File: config.mk
export PLATFORM = asap7
export DESIGN_NAME = acx_slave_reg_sta_bank
export DESIGN_NICKNAME = d
export VERILOG_FILES = /design/src/rtl/acx_slave_reg_sta_pkg.sv /design/src/rtl/acx_slave_reg_sta_chan.sv /design/src/rtl/acx_slave_reg_sta_bank.sv
export SDC_FILE = /design/constraint.sdc
export NUM_CORES = 1
export LEC_CHECK = 0
export ABC_AREA = 1
export ABC_CLOCK_PERIOD_IN_PS = 478
export BUFFER_PORTS_ARGS = -buffer_cell BUFx2_ASAP7_75t_R
export CAP_MARGIN = 30
export CORE_ASPECT_RATIO = 2
export CORE_MARGIN = 1.5
export CORE_UTILIZATION = 54
export CORNER = TC
export CTS_CLUSTER_DIAMETER = 30
export DETAILED_ROUTE_END_ITERATION = 12
export PLACE_DENSITY_LB_ADDON = 0.3
export SLEW_MARGIN = 20
export SYNTH_ARGS = -nofsm -noshare
export SYNTH_HDL_FRONTEND = slang
export SYNTH_SLANG_ARGS = --single-unit
export TNS_END_PERCENT = 30
File: constraint.sdc
# times in ps, capacitances in fF
create_clock -name i_clk -period 478 [get_ports i_clk]
set_input_delay 23.9 -clock i_clk [delete_from_list [all_inputs] [get_ports i_clk]]
set_output_delay 23.9 -clock i_clk [all_outputs]
set_load 5 [all_outputs]
File: src/rtl/acx_slave_reg_sta_pkg.sv
// Shared types and address helpers for the strided status-register bank.
package acx_slave_reg_sta_pkg;

  // Widest channel index the bank supports (NUM_CHAN up to 64).
  localparam int unsigned MAX_IDX_W = 6;

  typedef struct packed {
    logic                 rd;
    logic [MAX_IDX_W-1:0] idx;
  } dec_stage_t;

  function automatic int unsigned chan_idx_w(input int unsigned num_chan);
    return (num_chan > 1) ? $clog2(num_chan) : 1;
  endfunction

  function automatic logic [63:0] chan_addr(input logic [63:0]   base,
                                            input int unsigned   stride,
                                            input int unsigned   n);
    return base + 64'(n) * 64'(stride);
  endfunction

endpackage

File: src/rtl/acx_slave_reg_sta_chan.sv
// One status register: live bits follow the input, sticky bits accumulate and
// clear on read, with a same-cycle set taking priority over the clear.
module acx_slave_reg_sta_chan #(
  parameter int unsigned                DATA_WIDTH  = 32,
  parameter logic [DATA_WIDTH-1:0]      INIT_VAL    = '0,
  parameter logic [DATA_WIDTH-1:0]      STICKY_MASK = '0
) (
  input  logic                  i_clk,
  input  logic                  i_rstn,
  input  logic                  i_clr,
  input  logic [DATA_WIDTH-1:0] i_sta,
  output logic [DATA_WIDTH-1:0] o_reg
);

  logic [DATA_WIDTH-1:0] reg_q, reg_d;

  // Fresh input always lands; only sticky bits remember, and not while being read.
  always_comb begin
    reg_d = i_sta | (STICKY_MASK & reg_q & {DATA_WIDTH{~i_clr}});
  end

  always_ff @(posedge i_clk) begin
    if (!i_rstn) begin
      reg_q <= INIT_VAL;
    end else begin
      reg_q <= reg_d;
    end
  end

  assign o_reg = reg_q;

endmodule

File: src/rtl/acx_slave_reg_sta_bank.sv
// Bank of read-only status registers with a two-stage registered read path.
// Optional sticky-bit interrupt enabled by defining ACX_SLAVE_REG_STA_IRQ_EN.
module acx_slave_reg_sta_bank
  import acx_slave_reg_sta_pkg::*;
#(
  parameter int unsigned                   TGT_ADDR_WIDTH = 28,
  parameter int unsigned                   TGT_DATA_WIDTH = 32,
  parameter int unsigned                   NUM_CHAN       = 4,
  parameter logic [TGT_ADDR_WIDTH-1:0]     BASE_ADDR      = '0,
  parameter int unsigned                   ADDR_STRIDE    = 4,
  parameter logic [TGT_DATA_WIDTH-1:0]     INIT           = 'hDEADBEEF,
  parameter logic [TGT_DATA_WIDTH-1:0]     STICKY_MASK    = 'h0000FFFF
) (
  input  logic                               i_clk,
  input  logic                               i_rstn,
  input  logic                               i_rd,
  input  logic [TGT_ADDR_WIDTH-1:0]          i_addr,
  input  logic [NUM_CHAN*TGT_DATA_WIDTH-1:0] i_sta,
  output logic                               o_addr_hit,
  output logic [TGT_DATA_WIDTH-1:0]          o_read_data,
  output logic [NUM_CHAN*TGT_DATA_WIDTH-1:0] o_sta,
  output logic                               o_irq
);

  localparam int unsigned CHAN_IDX_W = chan_idx_w(NUM_CHAN);

  logic [TGT_DATA_WIDTH-1:0] sta_reg [NUM_CHAN];

  dec_stage_t                dec_d, dec_q;
  logic                      hit;
  logic [CHAN_IDX_W-1:0]     hit_idx;
  logic [TGT_DATA_WIDTH-1:0] rd_mux;
  logic                      addr_hit_q;
  logic [TGT_DATA_WIDTH-1:0] read_data_q;

  // Case equality keeps X/Z addresses from ever decoding as a hit.
  always_comb begin
    hit     = 1'b0;
    hit_idx = '0;
    for (int unsigned n = 0; n < NUM_CHAN; n++) begin
      if (i_addr === TGT_ADDR_WIDTH'(chan_addr(64'(BASE_ADDR), ADDR_STRIDE, n))) begin
        hit     = 1'b1;
        hit_idx = CHAN_IDX_W'(n);
      end
    end
    dec_d.rd  = i_rd & hit;
    dec_d.idx = MAX_IDX_W'(hit_idx);
  end

  always_comb begin
    rd_mux = '0;
    for (int unsigned n = 0; n < NUM_CHAN; n++) begin
      if (dec_q.idx == MAX_IDX_W'(n)) begin
        rd_mux = sta_reg[n];
      end
    end
  end

  always_ff @(posedge i_clk) begin
    if (!i_rstn) begin
      dec_q       <= '0;
      addr_hit_q  <= 1'b0;
      read_data_q <= '0;
    end else begin
      dec_q      <= dec_d;
      addr_hit_q <= dec_q.rd;
      if (dec_q.rd) begin
        read_data_q <= rd_mux;
      end
    end
  end

  assign o_addr_hit  = addr_hit_q;
  assign o_read_data = read_data_q;

  for (genvar n = 0; n < NUM_CHAN; n++) begin : g_chan
    logic clr;
    // Clear coincides with the capture into o_read_data, so the pre-clear value is returned.
    assign clr = dec_q.rd && (dec_q.idx == MAX_IDX_W'(n));

    acx_slave_reg_sta_chan #(
      .DATA_WIDTH  (TGT_DATA_WIDTH),
      .INIT_VAL    (TGT_DATA_WIDTH'(chan_addr(64'(BASE_ADDR), ADDR_STRIDE, n)) + INIT),
      .STICKY_MASK (STICKY_MASK)
    ) u_chan (
      .i_clk  (i_clk),
      .i_rstn (i_rstn),
      .i_clr  (clr),
      .i_sta  (i_sta[n*TGT_DATA_WIDTH +: TGT_DATA_WIDTH]),
      .o_reg  (sta_reg[n])
    );

    assign o_sta[n*TGT_DATA_WIDTH +: TGT_DATA_WIDTH] = sta_reg[n];
  end

`ifdef ACX_SLAVE_REG_STA_IRQ_EN
  logic irq_d, irq_q;

  always_comb begin
    irq_d = 1'b0;
    for (int unsigned n = 0; n < NUM_CHAN; n++) begin
      irq_d = irq_d | (|(sta_reg[n] & STICKY_MASK));
    end
  end

  always_ff @(posedge i_clk) begin
    if (!i_rstn) begin
      irq_q <= 1'b0;
    end else begin
      irq_q <= irq_d;
    end
  end

  assign o_irq = irq_q;
`else
  assign o_irq = 1'b0;
`endif

endmodule
### Yosys cells after proc, flatten, opt, wreduce, memory -nomap -nowiden

Index checks and enable logic that the tools add are counted.

| operators by class | value |
|---|---|
| muxes and demuxes | 11 |
| equal/unequal tests | 7 |
| reductions and logical operators | 5 |
| bitwise logic cells | 13 |

Operators by type and width:

| cell | count |
|---|---|
| bitwise AND 16 x 32 -> 32 bit | 4 |
| 2-to-1 mux 32 bit | 4 |
| bitwise OR 32 bit | 4 |
| === test 28 x 4 -> 1 bit (second input constant) | 2 |
| === test 28 x 1 -> 1 bit (second input constant) | 1 |
| === test 28 x 3 -> 1 bit (second input constant) | 1 |
| equality test 6 x 2 -> 1 bit (second input constant) | 2 |
| equality test 6 x 1 -> 1 bit (second input constant) | 1 |
| logical NOT 6 bit | 1 |
| 2-to-1 mux 1 bit | 5 |
| logical AND 1 bit | 4 |
| 2-to-1 mux 2 bit | 2 |
| inverter 1 bit | 4 |
| bitwise AND 1 bit | 1 |

| word-level totals | value |
|---|---|
| flip-flop bits (word level) | 168 |
| logic and storage cells | 45 |
| bits of input ports | 159 |
| output and inout port bits | 162 |

### Depth between registers and ports, before layout

Gate-level depths: netlist (run 1).

| logic depth | value |
|---|---|
| depth in word-level cells | 6 |
| mapped depth | 7 |
| mapped depth without buffers | 5 |

### Cells and area by module

From an unflattened synthesis (run 1), not the netlist that was laid out.

| second synthesis, totals | value |
|---|---|
| cells, all modules | 873 |
| area, all modules | 109.889 µm² |

By module, submodules not included:

| module | area each (µm²) | times used | cells an instance | sequential area each (µm²) |
|---|---|---|---|---|
| acx_slave_reg_sta_chan (g_chan[0].u_chan ...) | 16.854 | 3 | 120 | 9.331 |
| acx_slave_reg_sta_bank | 42.267 | 1 | 392 | 10.498 |
| acx_slave_reg_sta_chan (g_chan[1].u_chan) | 17.059 | 1 | 121 | 9.331 |

### Worst setup path after synthesis (run 1)

Ideal clock, no wire load.

| timing | value |
|---|---|
| path type | register to register |
| start point | register dec_q[0] in the netlist's numbering |
| end point | register g_chan[0].u_chan.reg_q[14] |
| setup slack | 255.6 ps |
| cell stages (with the launch flop) | 7 |
| arrival | 204.4 ps |
| path buffers | 2 |
| data required time | 460.1 ps |
| cell sequence | DFFHQNx1 BUFx12f NAND2x2 NOR2x2 BUFx12f NOR2x1 OA21x2 |

| on the way | value |
|---|---|
| longest elaborated chain between the ends | 5 |

Ends and longest elaborated chain:

| what | RTL line | text |
|---|---|---|
| from (decl) | acx_slave_reg_sta_bank.sv:29 | `dec_stage_t dec_d, dec_q;` |
| from (signal assigned) | acx_slave_reg_sta_bank.sv:61 | `dec_q <= '0;` |
| from (signal assigned) | acx_slave_reg_sta_bank.sv:65 | `dec_q <= dec_d;` |
| logical NOT 6 bit | acx_slave_reg_sta_bank.sv:79 | `assign clr = dec_q.rd && (dec_q.idx == MAX_IDX_W'(n));` |
| logical AND 1 bit | acx_slave_reg_sta_bank.sv:79 |  |
| inverter 1 bit | acx_slave_reg_sta_chan.sv:19 | `reg_d = i_sta \| (STICKY_MASK & reg_q & {DATA_WIDTH{~i_clr}});` |
| bitwise AND 16 x 32 -> 32 bit | acx_slave_reg_sta_chan.sv:19 |  |
| bitwise OR 32 bit | acx_slave_reg_sta_chan.sv:19 |  |
| to (signal assigned) | acx_slave_reg_sta_chan.sv:26 | `reg_q <= reg_d;` |
| to (decl) | acx_slave_reg_sta_chan.sv:15 | `logic [DATA_WIDTH-1:0] reg_q, reg_d;` |

No other way between the ends.
A chain may end at the register's enable or synchronous reset.

### Final worst setup path (run 1)

| timing | value |
|---|---|
| start point | register dec_q[0] in the netlist's numbering |
| end point | register g_chan[1].u_chan.reg_q[10] |

| on the way | value |
|---|---|
| longest elaborated chain between the ends | 5 |

Ends and longest elaborated chain:

| what | RTL line |
|---|---|
| equality test 6 x 1 -> 1 bit | acx_slave_reg_sta_bank.sv:79 |
| logical AND 1 bit | acx_slave_reg_sta_bank.sv:79 |
| inverter 1 bit | acx_slave_reg_sta_chan.sv:19 |
| bitwise AND 16 x 32 -> 32 bit | acx_slave_reg_sta_chan.sv:19 |
| bitwise OR 32 bit | acx_slave_reg_sta_chan.sv:19 |
| to (signal assigned) | acx_slave_reg_sta_chan.sv:26 |
| to (decl) | acx_slave_reg_sta_chan.sv:15 |

No other way between the ends.

==> results of run 1 <==
## report_power, final
| part | total, mW | leakage, nW | switching [mW] | internal [mW] |
|---|---|---|---|---|
| Sequential | 0.420 | 36.1 | 0.00686 | 0.413 |
| Clock | 0.371 | 7.67 | 0.166 | 0.205 |
| Combinational | 0.142 | 115 | 0.0645 | 0.0774 |
| Total | 0.933 | 159 | 0.238 | 0.695 |
## metrics by stage
| stage | area (sq um) | cells | setup WS, ps |
|---|---|---|---|
| final | 160 | 1681 | 138 |
| after global routing | 160 | 1681 | 130 |
| after floorplan | 102 | 827 | 256 |
| after CTS | 150 | 1543 | 146 |
| after global placement | 125 | 1253 | 165 |
| after detailed placement | 125 | 1253 | 158 |
## cells in the mapped netlist
cell / count / area (sq um)
INVx1: 165 / 7.22
DFFHQNx1: 164 / 47.8
NOR2x1: 121 / 10.6
OR3x1: 73 / 6.39
AO21x1: 63 / 5.51
OR2x2: 44 / 3.85
NAND2x1: 33 / 2.89
BUFx2: 28 / 2.04
OA21x2: 26 / 2.65
AND2x2: 25 / 2.19
OAI21x1: 24 / 2.80
AOI21x1: 11 / 1.28
AND3x1: 9 / 0.787
OAI22x1: 7 / 1.02
BUFx3: 5 / 0.437
BUFx12f: 4 / 1.05
BUFx6f: 4 / 0.583
INVx2: 3 / 0.175
NOR2x2: 3 / 0.437
NOR3x1: 3 / 0.481
OR4x1: 3 / 0.306
INVx5: 2 / 0.204
NAND2x2: 2 / 0.292
OR3x2: 2 / 0.204
AND2x4: 1 / 0.146
BUFx4f: 1 / 0.117
TIELOx1: 1 / 0.0437
## routing by layer
metal,wire [microns],track usage
M2,1040,0.239
M4,506,0.0763
M7,0,0
M6,1,0
M5,287,0.0606
M3,2010,0.328
## worst reg2reg max path: cells and delay by family (launching register included)
family                 cells  stage delay, ps
and+or+nand+nor            3             179
buffers and inverters      2              53
DFF                        1             102
## kinds of logic after synthesis
kind of cell / Yosys count / synth area share
flops: 164 / 0.471
compound gates: 131 / 0.131
simple gates: 319 / 0.281
buf+inv: 212 / 0.116
other cells: 1 / 0.000431
## path summary, 6_finish.rpt
kind,to,depth (start not counted),startpoint
setup / recovery,g_chan[1].u_chan.o_reg[10]$_SDFF_PN1_,5,dec_q[0]$_SDFF_PN0_
hold / removal,dec_q[0]$_SDFF_PN0_,6,i_addr[13]
setup reg to reg,g_chan[1].u_chan.o_reg[10]$_SDFF_PN1_,5,dec_q[0]$_SDFF_PN0_
hold reg to reg,o_read_data[8]$_SDFFE_PN0P_,2,o_read_data[8]$_SDFFE_PN0P_
## layout make-up
| class | instances | area, sq um |
|---|---|---|
| timing repair buffer | 722 | 52.8 |
| inverter | 170 | 7.61 |
| sequential | 164 | 47.8 |
| tap | 142 | 4.14 |
| tie | 1 | 0.0437 |
| multi-input combinational | 450 | 41.8 |
| clock buffer | 24 | 4.59 |
| clock inverter | 8 | 0.744 |
| fill | 599 | 25.7 |
## repair_timing
item | CTS | global route
hold endpoints to repair | 132 | 46
hold buffers | 258 | 138
setup buffers | 0 | 0
gates resized for setup | 0 | 0
==> results.json, run 1 <==
{
  "fp.coreArea_sq_um": 185,
  "portBuffers": 319,
  "p_leak_nw": 159,
  "post_drt_wl_per_cell_microns": 2.29,
  "crit_path_max_fanout": 16,
  "grt_pass1_vias": 9552,
  "clk_latency_ps": 85,
  "area_growth_pct": 57.2,
  "grt_max_degree": 88,
  "fin_crit_sh": 0.711,
  "crit_family": "simple AND/OR/NAND/NOR gates",
  "ant_nets": 0,
  "arrival_ps": 419,
  "hold_path_class": "input port to flip-flop",
  "grt.total_usage": 0.146,
  "final_common_cell": "BUFx2",
  "final_nets": 1685,
  "outcome": "finished, final reports clean",
  "grt_overflow": 0,
  "drv_cap": 0,
  "worst_clock_skew_ps": 5.32,
  "route.detailed.drc": 0,
  "drv_slew": 0,
  "yosysWarnings": 1,
  "io_pins": 321,
  "root_buffer": "BUFx4",
  "die_area_sq_um": 284,
  "rsz0062_at_grt": "no",
  "final_util": 0.861,
  "netlist_area_sq_um": 102,
  "worstPathCellList": "INVx5 > AND3x1 > NOR2x1 > OR3x1 > BUFx2",
  "seq_area_frac_synth": 0.471,
  "period_needed_ps": 340,
  "finalHoldViolCount": 0,
  "cts_tree": "built",
  "max-slew-margin-rel": 0.384,
  "ys_ff_latch": 164,
  "hold_slack_ps": 1.68,
  "drt-initial-drc-count": 153,
  "dpl.hpwl_microns": 2240,
  "initial_core_util": 0.548,
  "vias": 10500,
  "cts_sinks": 164,
  "fmax_mhz": 2940,
  "clockBufferDepth": 2,
  "slowest_stage": "AND3x1",
  "max-vdd-ir-drop_uv": 3590,
  "total_power_mw": 0.933,
  "firstDrtPassIters": 4,
  "synth.distinct_cells": 27,
  "die_w_microns": 12.7,
  "gp_congestion": 0.563,
  "vias_per_cell": 6.22,
  "path_class": "flip-flop to flip-flop",
  "endpoint_kind": "flip-flop",
  "tightestPinTransition_ps": 197,
  "cts_max_level": 4,
  "startpoint_type": "flip-flop",
  "cp.required_ps": 557,
  "crit_buf_inv": 2,
  "numCtsBuffers": 17,
  "syn_nets": 986,
  "setup_viol_count_final": 0,
  "largest_reg_flops": 128,
  "power_density_nw_per_um2": 5850,
  "rows": 71,
  "final_cell_mix": "BUFx2, INVx1, DFFHQNx1",
  "clk_pin_slew_ps": 16,
  "layout-drive-gt1-share": 0.561,
  "syn-instance-count": 827,
  "cpPeakStageDelay_ps": 109,
  "fp.dieH_microns": 22.4,
  "reg2reg_slack_ps": 138,
  "diodes": 0,
  "setup_tns_ps": 0,
  "wl_microns": 3850,
  "avgSynthCellArea_sq_um": 0.123,
  "grt_pass1_wl_microns": 5200
}
No activity file was read; power rests on OpenSTA's default activity.
==> run 2: changes to the inputs <==
--- a/config.mk
+++ b/config.mk
@@ -6,12 +6,12 @@
 export NUM_CORES = 1
 export LEC_CHECK = 0
 export ABC_AREA = 1
-export ABC_CLOCK_PERIOD_IN_PS = 478
+export ABC_CLOCK_PERIOD_IN_PS = 350
 export BUFFER_PORTS_ARGS = -buffer_cell BUFx2_ASAP7_75t_R
 export CAP_MARGIN = 30
 export CORE_ASPECT_RATIO = 2
 export CORE_MARGIN = 1.5
-export CORE_UTILIZATION = 54
+export CORE_UTILIZATION = 50
 export CORNER = TC
 export CTS_CLUSTER_DIAMETER = 30
 export DETAILED_ROUTE_END_ITERATION = 12
==> constraint.sdc (replaced) <==
# times in ps, capacitances in fF
create_clock -name i_clk -period 350 [get_ports i_clk]
set_input_delay 17.5 -clock i_clk [delete_from_list [all_inputs] [get_ports i_clk]]
set_output_delay 17.5 -clock i_clk [all_outputs]
set_load 5 [all_outputs]
==> results.json, run 2 (synthesis results as in run 1) <==
{
  "period_needed_ps": 312,
  "firstDrtPassIters": 4,
  "post_drt_wl_per_cell_microns": 2.16,
  "postCtsSetupBuffers": 0,
  "route.detailed.drc": 0,
  "largest_reg_flops": 128,
  "ant_nets": 0,
  "switching_share": 0.241,
  "layout-drive-gt1-share": 0.569,
  "cts_sinks": 164,
  "io_pins": 321,
  "p_leak_nw": 163,
  "grt_overflow": 0,
  "vias": 10300,
  "fp.coreArea_sq_um": 201,
  "grt.total_usage": 0.134,
  "cts_max_level": 4,
  "total_power_mw": 1.33,
  "initial_core_util": 0.506,
  "fp.dieH_microns": 23.2,
  "pwr-share-clk": 0.419,
  "numCtsBuffers": 17,
  "cts_resized": 0,
  "crit_path_max_fanout": 16,
  "fmax_mhz": 3200,
  "clk_pin_slew_ps": 17,
  "clockBufferDepth": 2,
  "endpoint_kind": "flip-flop",
  "fin_crit_sh": 0.893,
  "outcome": "finished, final reports clean",
  "final_cell_mix": "BUFx2, INVx1, DFFHQNx1",
  "fin_cells": 1718,
  "drv_slew": 0,
  "rsz0062_at_grt": "no",
  "root_buffer": "BUFx4",
  "path_class": "flip-flop to flip-flop",
  "setup_viol_count_final": 0,
  "area_growth_pct": 60.3,
  "final_common_cell": "BUFx2",
  "arrival_ps": 385,
  "clk_latency_ps": 87,
  "setup_tns_ps": 0,
  "vias_per_cell": 5.99,
  "power.switching_mw": 0.320,
  "die_w_microns": 13.1,
  "final_nets": 1716,
  "tightestPinTransition_ps": 123,
  "power_density_nw_per_um2": 8150,
  "drt-initial-drc-count": 166,
  "dpl.hpwl_microns": 2210,
  "dp.cells": 1265,
  "grt_pass1_vias": 9262,
  "rows": 74,
  "gp_congestion": 0.554,
  "cts_tree": "built",
  "grt_max_degree": 51,
  "portBuffers": 319,
  "grt_pass1_wl_microns": 4930,
  "hold_path_class": "input port to flip-flop",
  "cp.required_ps": 422,
  "max-vdd-ir-drop_uv": 5330,
  "finalHoldViolCount": 0,
  "die_area_sq_um": 303,
  "wl_microns": 3720,
  "hold_buffers": 261,
  "worst_clock_skew_ps": 5.60,
  "drv_cap": 0,
  "p_comb_frac": 0.149,
  "startpoint_type": "flip-flop",
  "diodes": 0,
  "seq_power_share": 0.432,
  "max-slew-margin-rel": 0.616,
  "p_int_mw": 1.01,
  "reg2reg_slack_ps": 38
}
## run 2: changes by cell type in the layout (fill, tap and decap cells not counted), sizes merged
cell  change
BUF      +31
## run 2: per-layer routing
metal	vias to the layer above	track usage	wire [microns]
M7	-	0	0
M6	0	0	0
M5	0	0.0621	246
M4	220	0.0616	458
M3	826	0.298	1960
M2	5271	0.224	1060
M1	3969	-	-
## run 2: final timing paths
check                                                              to  depth (start not counted)                    startpoint
worst max register to register   g_chan[0].u_chan.o_reg[8]$_SDFF_PN0_                          5           dec_q[1]$_SDFF_PN0_
worst max-delay path             g_chan[0].u_chan.o_reg[8]$_SDFF_PN0_                          5           dec_q[1]$_SDFF_PN0_
worst min-delay path            g_chan[1].u_chan.o_reg[18]$_SDFF_PN1_                          5                     i_sta[50]
worst min register to register           o_read_data[20]$_SDFFE_PN0P_                          2  o_read_data[20]$_SDFFE_PN0P_
## run 2: area by class of cell
type	instances	area [sq um]
repair buffers	753	55.1
flip-flops and latches	164	47.8
multi-input cells	450	41.8
fillers	769	37.9
inverters	170	7.61
clock buffers	24	5.37
well taps	148	4.32
clock inverters	8	0.627
tie cells	1	0.0437
## run 2: critical path: stages (launching register included)
cell	delay (ps)
DFFHQNx2	102
NAND2x2	62
NOR2x2	62
NOR2x1	21
OA21x2	26
BUFx2	17
## run 2: power groups by stage
stage / clock, mW / sequential [mW] / combinational, mW
detailed placement: 0 / 0.590 / 0.121
finish: 0.556 / 0.573 / 0.197
floorplan: 0 / 0.588 / 0.0694
global placement: 0 / 0.589 / 0.121
CTS: 0.553 / 0.573 / 0.169
global route: 0.571 / 0.573 / 0.204
## run 2: stage by stage
step	setup slack, ps	utilization	cell area [sq um]	hold WS, ps
2_1_floorplan	128	-	102	23.5
3_3_place_gp	64.9	0.628	126	40.1
3_5_place_dp	58.7	0.628	126	40.3
4_1_cts	41.9	0.753	151	-43.4
5_1_grt	28.2	0.811	163	-0.0517
6_report	37.6	0.811	163	5.24
==> run 3: changes to the inputs <==
--- a/config.mk
+++ b/config.mk
@@ -6,16 +6,16 @@
 export NUM_CORES = 1
 export LEC_CHECK = 0
 export ABC_AREA = 1
-export ABC_CLOCK_PERIOD_IN_PS = 350
+export ABC_CLOCK_PERIOD_IN_PS = 275
 export BUFFER_PORTS_ARGS = -buffer_cell BUFx2_ASAP7_75t_R
 export CAP_MARGIN = 30
 export CORE_ASPECT_RATIO = 2
 export CORE_MARGIN = 1.5
-export CORE_UTILIZATION = 50
+export CORE_UTILIZATION = 45
 export CORNER = TC
 export CTS_CLUSTER_DIAMETER = 30
 export DETAILED_ROUTE_END_ITERATION = 12
-export PLACE_DENSITY_LB_ADDON = 0.3
+export PLACE_DENSITY = 0.82
 export SLEW_MARGIN = 20
 export SYNTH_ARGS = -nofsm -noshare
 export SYNTH_HDL_FRONTEND = slang
==> constraint.sdc (replaced) <==
# times in ps, capacitances in fF
create_clock -name i_clk -period 275 [get_ports i_clk]
set_input_delay 13.75 -clock i_clk [delete_from_list [all_inputs] [get_ports i_clk]]
set_output_delay 13.75 -clock i_clk [all_outputs]
set_load 5 [all_outputs]
==> results.json, run 3 (synthesis results as in run 1) <==
{
  "ant_nets": 0,
  "clockBufferDepth": 2,
  "reg2reg_slack_ps": 5,
  "root_buffer": "BUFx4",
  "crit_path_max_fanout": 16,
  "grt_overflow": 0,
  "die_w_microns": 13.6,
  "hold_slack_ps": 4.35,
  "diodes": 0,
  "worstPathCellList": "NOR2x2 > AND2x4 > NOR2x1 > OR3x1 > BUFx2",
  "clk_pin_slew_ps": 18,
  "vias_per_cell": 6.00,
  "path_class": "flip-flop to flip-flop",
  "max-slew-margin-rel": 0.573,
  "grt_max_degree": 75,
  "setup_viol_count_final": 0,
  "cts_max_level": 4,
  "final_common_cell": "BUFx2",
  "drv_slew": 0,
  "layout-drive-gt1-share": 0.596,
  "hold_path_class": "input port to flip-flop",
  "max-vdd-ir-drop_uv": 8680,
  "startpoint_type": "flip-flop",
  "cts_sinks": 164,
  "wl_microns": 4130,
  "largest_reg_flops": 128,
  "tightestPinTransition_ps": 137,
  "area_growth_pct": 67.8,
  "initial_core_util": 0.455,
  "slowest_stage": "DFFHQNx2",
  "fp.dieH_microns": 24.2,
  "gp_congestion": 0.557,
  "worst_clock_skew_ps": 5.83,
  "outcome": "finished, final reports clean",
  "cp.required_ps": 357,
  "final_nets": 1819,
  "drv_cap": 0,
  "io_pins": 321,
  "portBuffers": 319,
  "numCtsBuffers": 17,
  "drt-initial-drc-count": 187,
  "firstDrtPassIters": 4,
  "power_density_nw_per_um2": 9700,
  "fp.coreArea_sq_um": 223,
  "grt.total_usage": 0.121,
  "arrival_ps": 352,
  "fmax_mhz": 3710,
  "dpl.hpwl_microns": 2290,
  "finalHoldViolCount": 0,
  "vias": 11000,
  "endpoint_kind": "flip-flop",
  "grt_pass1_vias": 9075,
  "die_area_sq_um": 330,
  "final_cell_mix": "BUFx2, INVx1, DFFHQNx1",
  "cpPeakStageDelay_ps": 87,
  "rows": 78,
  "clk_latency_ps": 87,
  "grt_pass1_wl_microns": 4880,
  "rsz0062_at_grt": "no",
  "post_drt_wl_per_cell_microns": 2.26,
  "p_leak_nw": 169,
  "route.detailed.drc": 0,
  "setup_tns_ps": 0,
  "cts_tree": "built",
  "cts_resized": 0,
  "fin_crit_sh": 0.981,
  "period_needed_ps": 270
}
## run 3: changes by cell type in the layout (fill, tap and decap cells not counted)
cell          delta
BUFx10           -3
CKINVDCx6p67     +1
BUFx4f           +3
BUFx2           +97
INVx3            -6
INVx6            +2
BUFx6f           +3
BUFx3            +3
BUFx24           -2
INVx5            +5
## run 3: cell type report
type | count | area, sq um
inverters | 170 | 7.61
repair buffers | 856 | 62.9
well taps | 156 | 4.55
clock inverters | 10 | 1.28
fillers | 817 | 52.6
clock buffers | 22 | 4.23
flip-flops and latches | 164 | 47.8
multi-input cells | 450 | 41.8
tie cells | 1 | 0.0437
## run 3: timing repair
item                                    in CTS  in global routing
endpoints found under the hold margin      133                130
hold buffers                               264                254
endpoints found under the setup margin       0                  4
setup buffers                                0                  4
## run 3: path summary, 6_finish.rpt
path / start / to / depth (start not counted)
worst min register to register: o_read_data[20]$_SDFFE_PN0P_ / o_read_data[20]$_SDFFE_PN0P_ / 2
worst max register to register: dec_q[1]$_SDFF_PN0_ / g_chan[3].u_chan.o_reg[13]$_SDFF_PN1_ / 5
worst max-delay path: dec_q[1]$_SDFF_PN0_ / g_chan[3].u_chan.o_reg[13]$_SDFF_PN1_ / 5
worst min-delay path: i_sta[33] / g_chan[1].u_chan.o_reg[1]$_SDFF_PN1_ / 5
## run 3: per-stage QoR
stage	cell area (sq um)	power, mW	setup slack, ps	std cells	utilization
floorplan	102	0.837	52.6	827	-
global placement	127	0.904	29.5	1275	0.568
detailed placement	127	0.905	24.4	1275	0.568
CTS	151	1.58	6.22	1571	0.679
global route	170	1.68	0.0951	1829	0.764
finish	170	1.65	5.15	1829	0.764
## run 3: critical path, delay by kind of cell (launching register included)
| family | cells | cell delay, ps |
|---|---|---|
| AND/OR/NAND/NOR | 4 | 150 |
| buffers and inverters | 1 | 20 |
| flip-flops | 1 | 87 |
## run 3: power breakdown
group          switching, mW  leakage [nW]  internal, mW
combinational          0.122           126         0.158
sequential            0.0122          36.1         0.717
clock                  0.305          7.58         0.337
total                  0.439           169          1.21
## run 3: layer usage
metal,up-vias,wire length (microns),GRT usage
M1,4175,-,-
M2,5583,1130,0.206
M3,992,2180,0.264
M4,220,568,0.0684
M5,2,256,0.0512
M6,0,0,0
M7,-,0,0
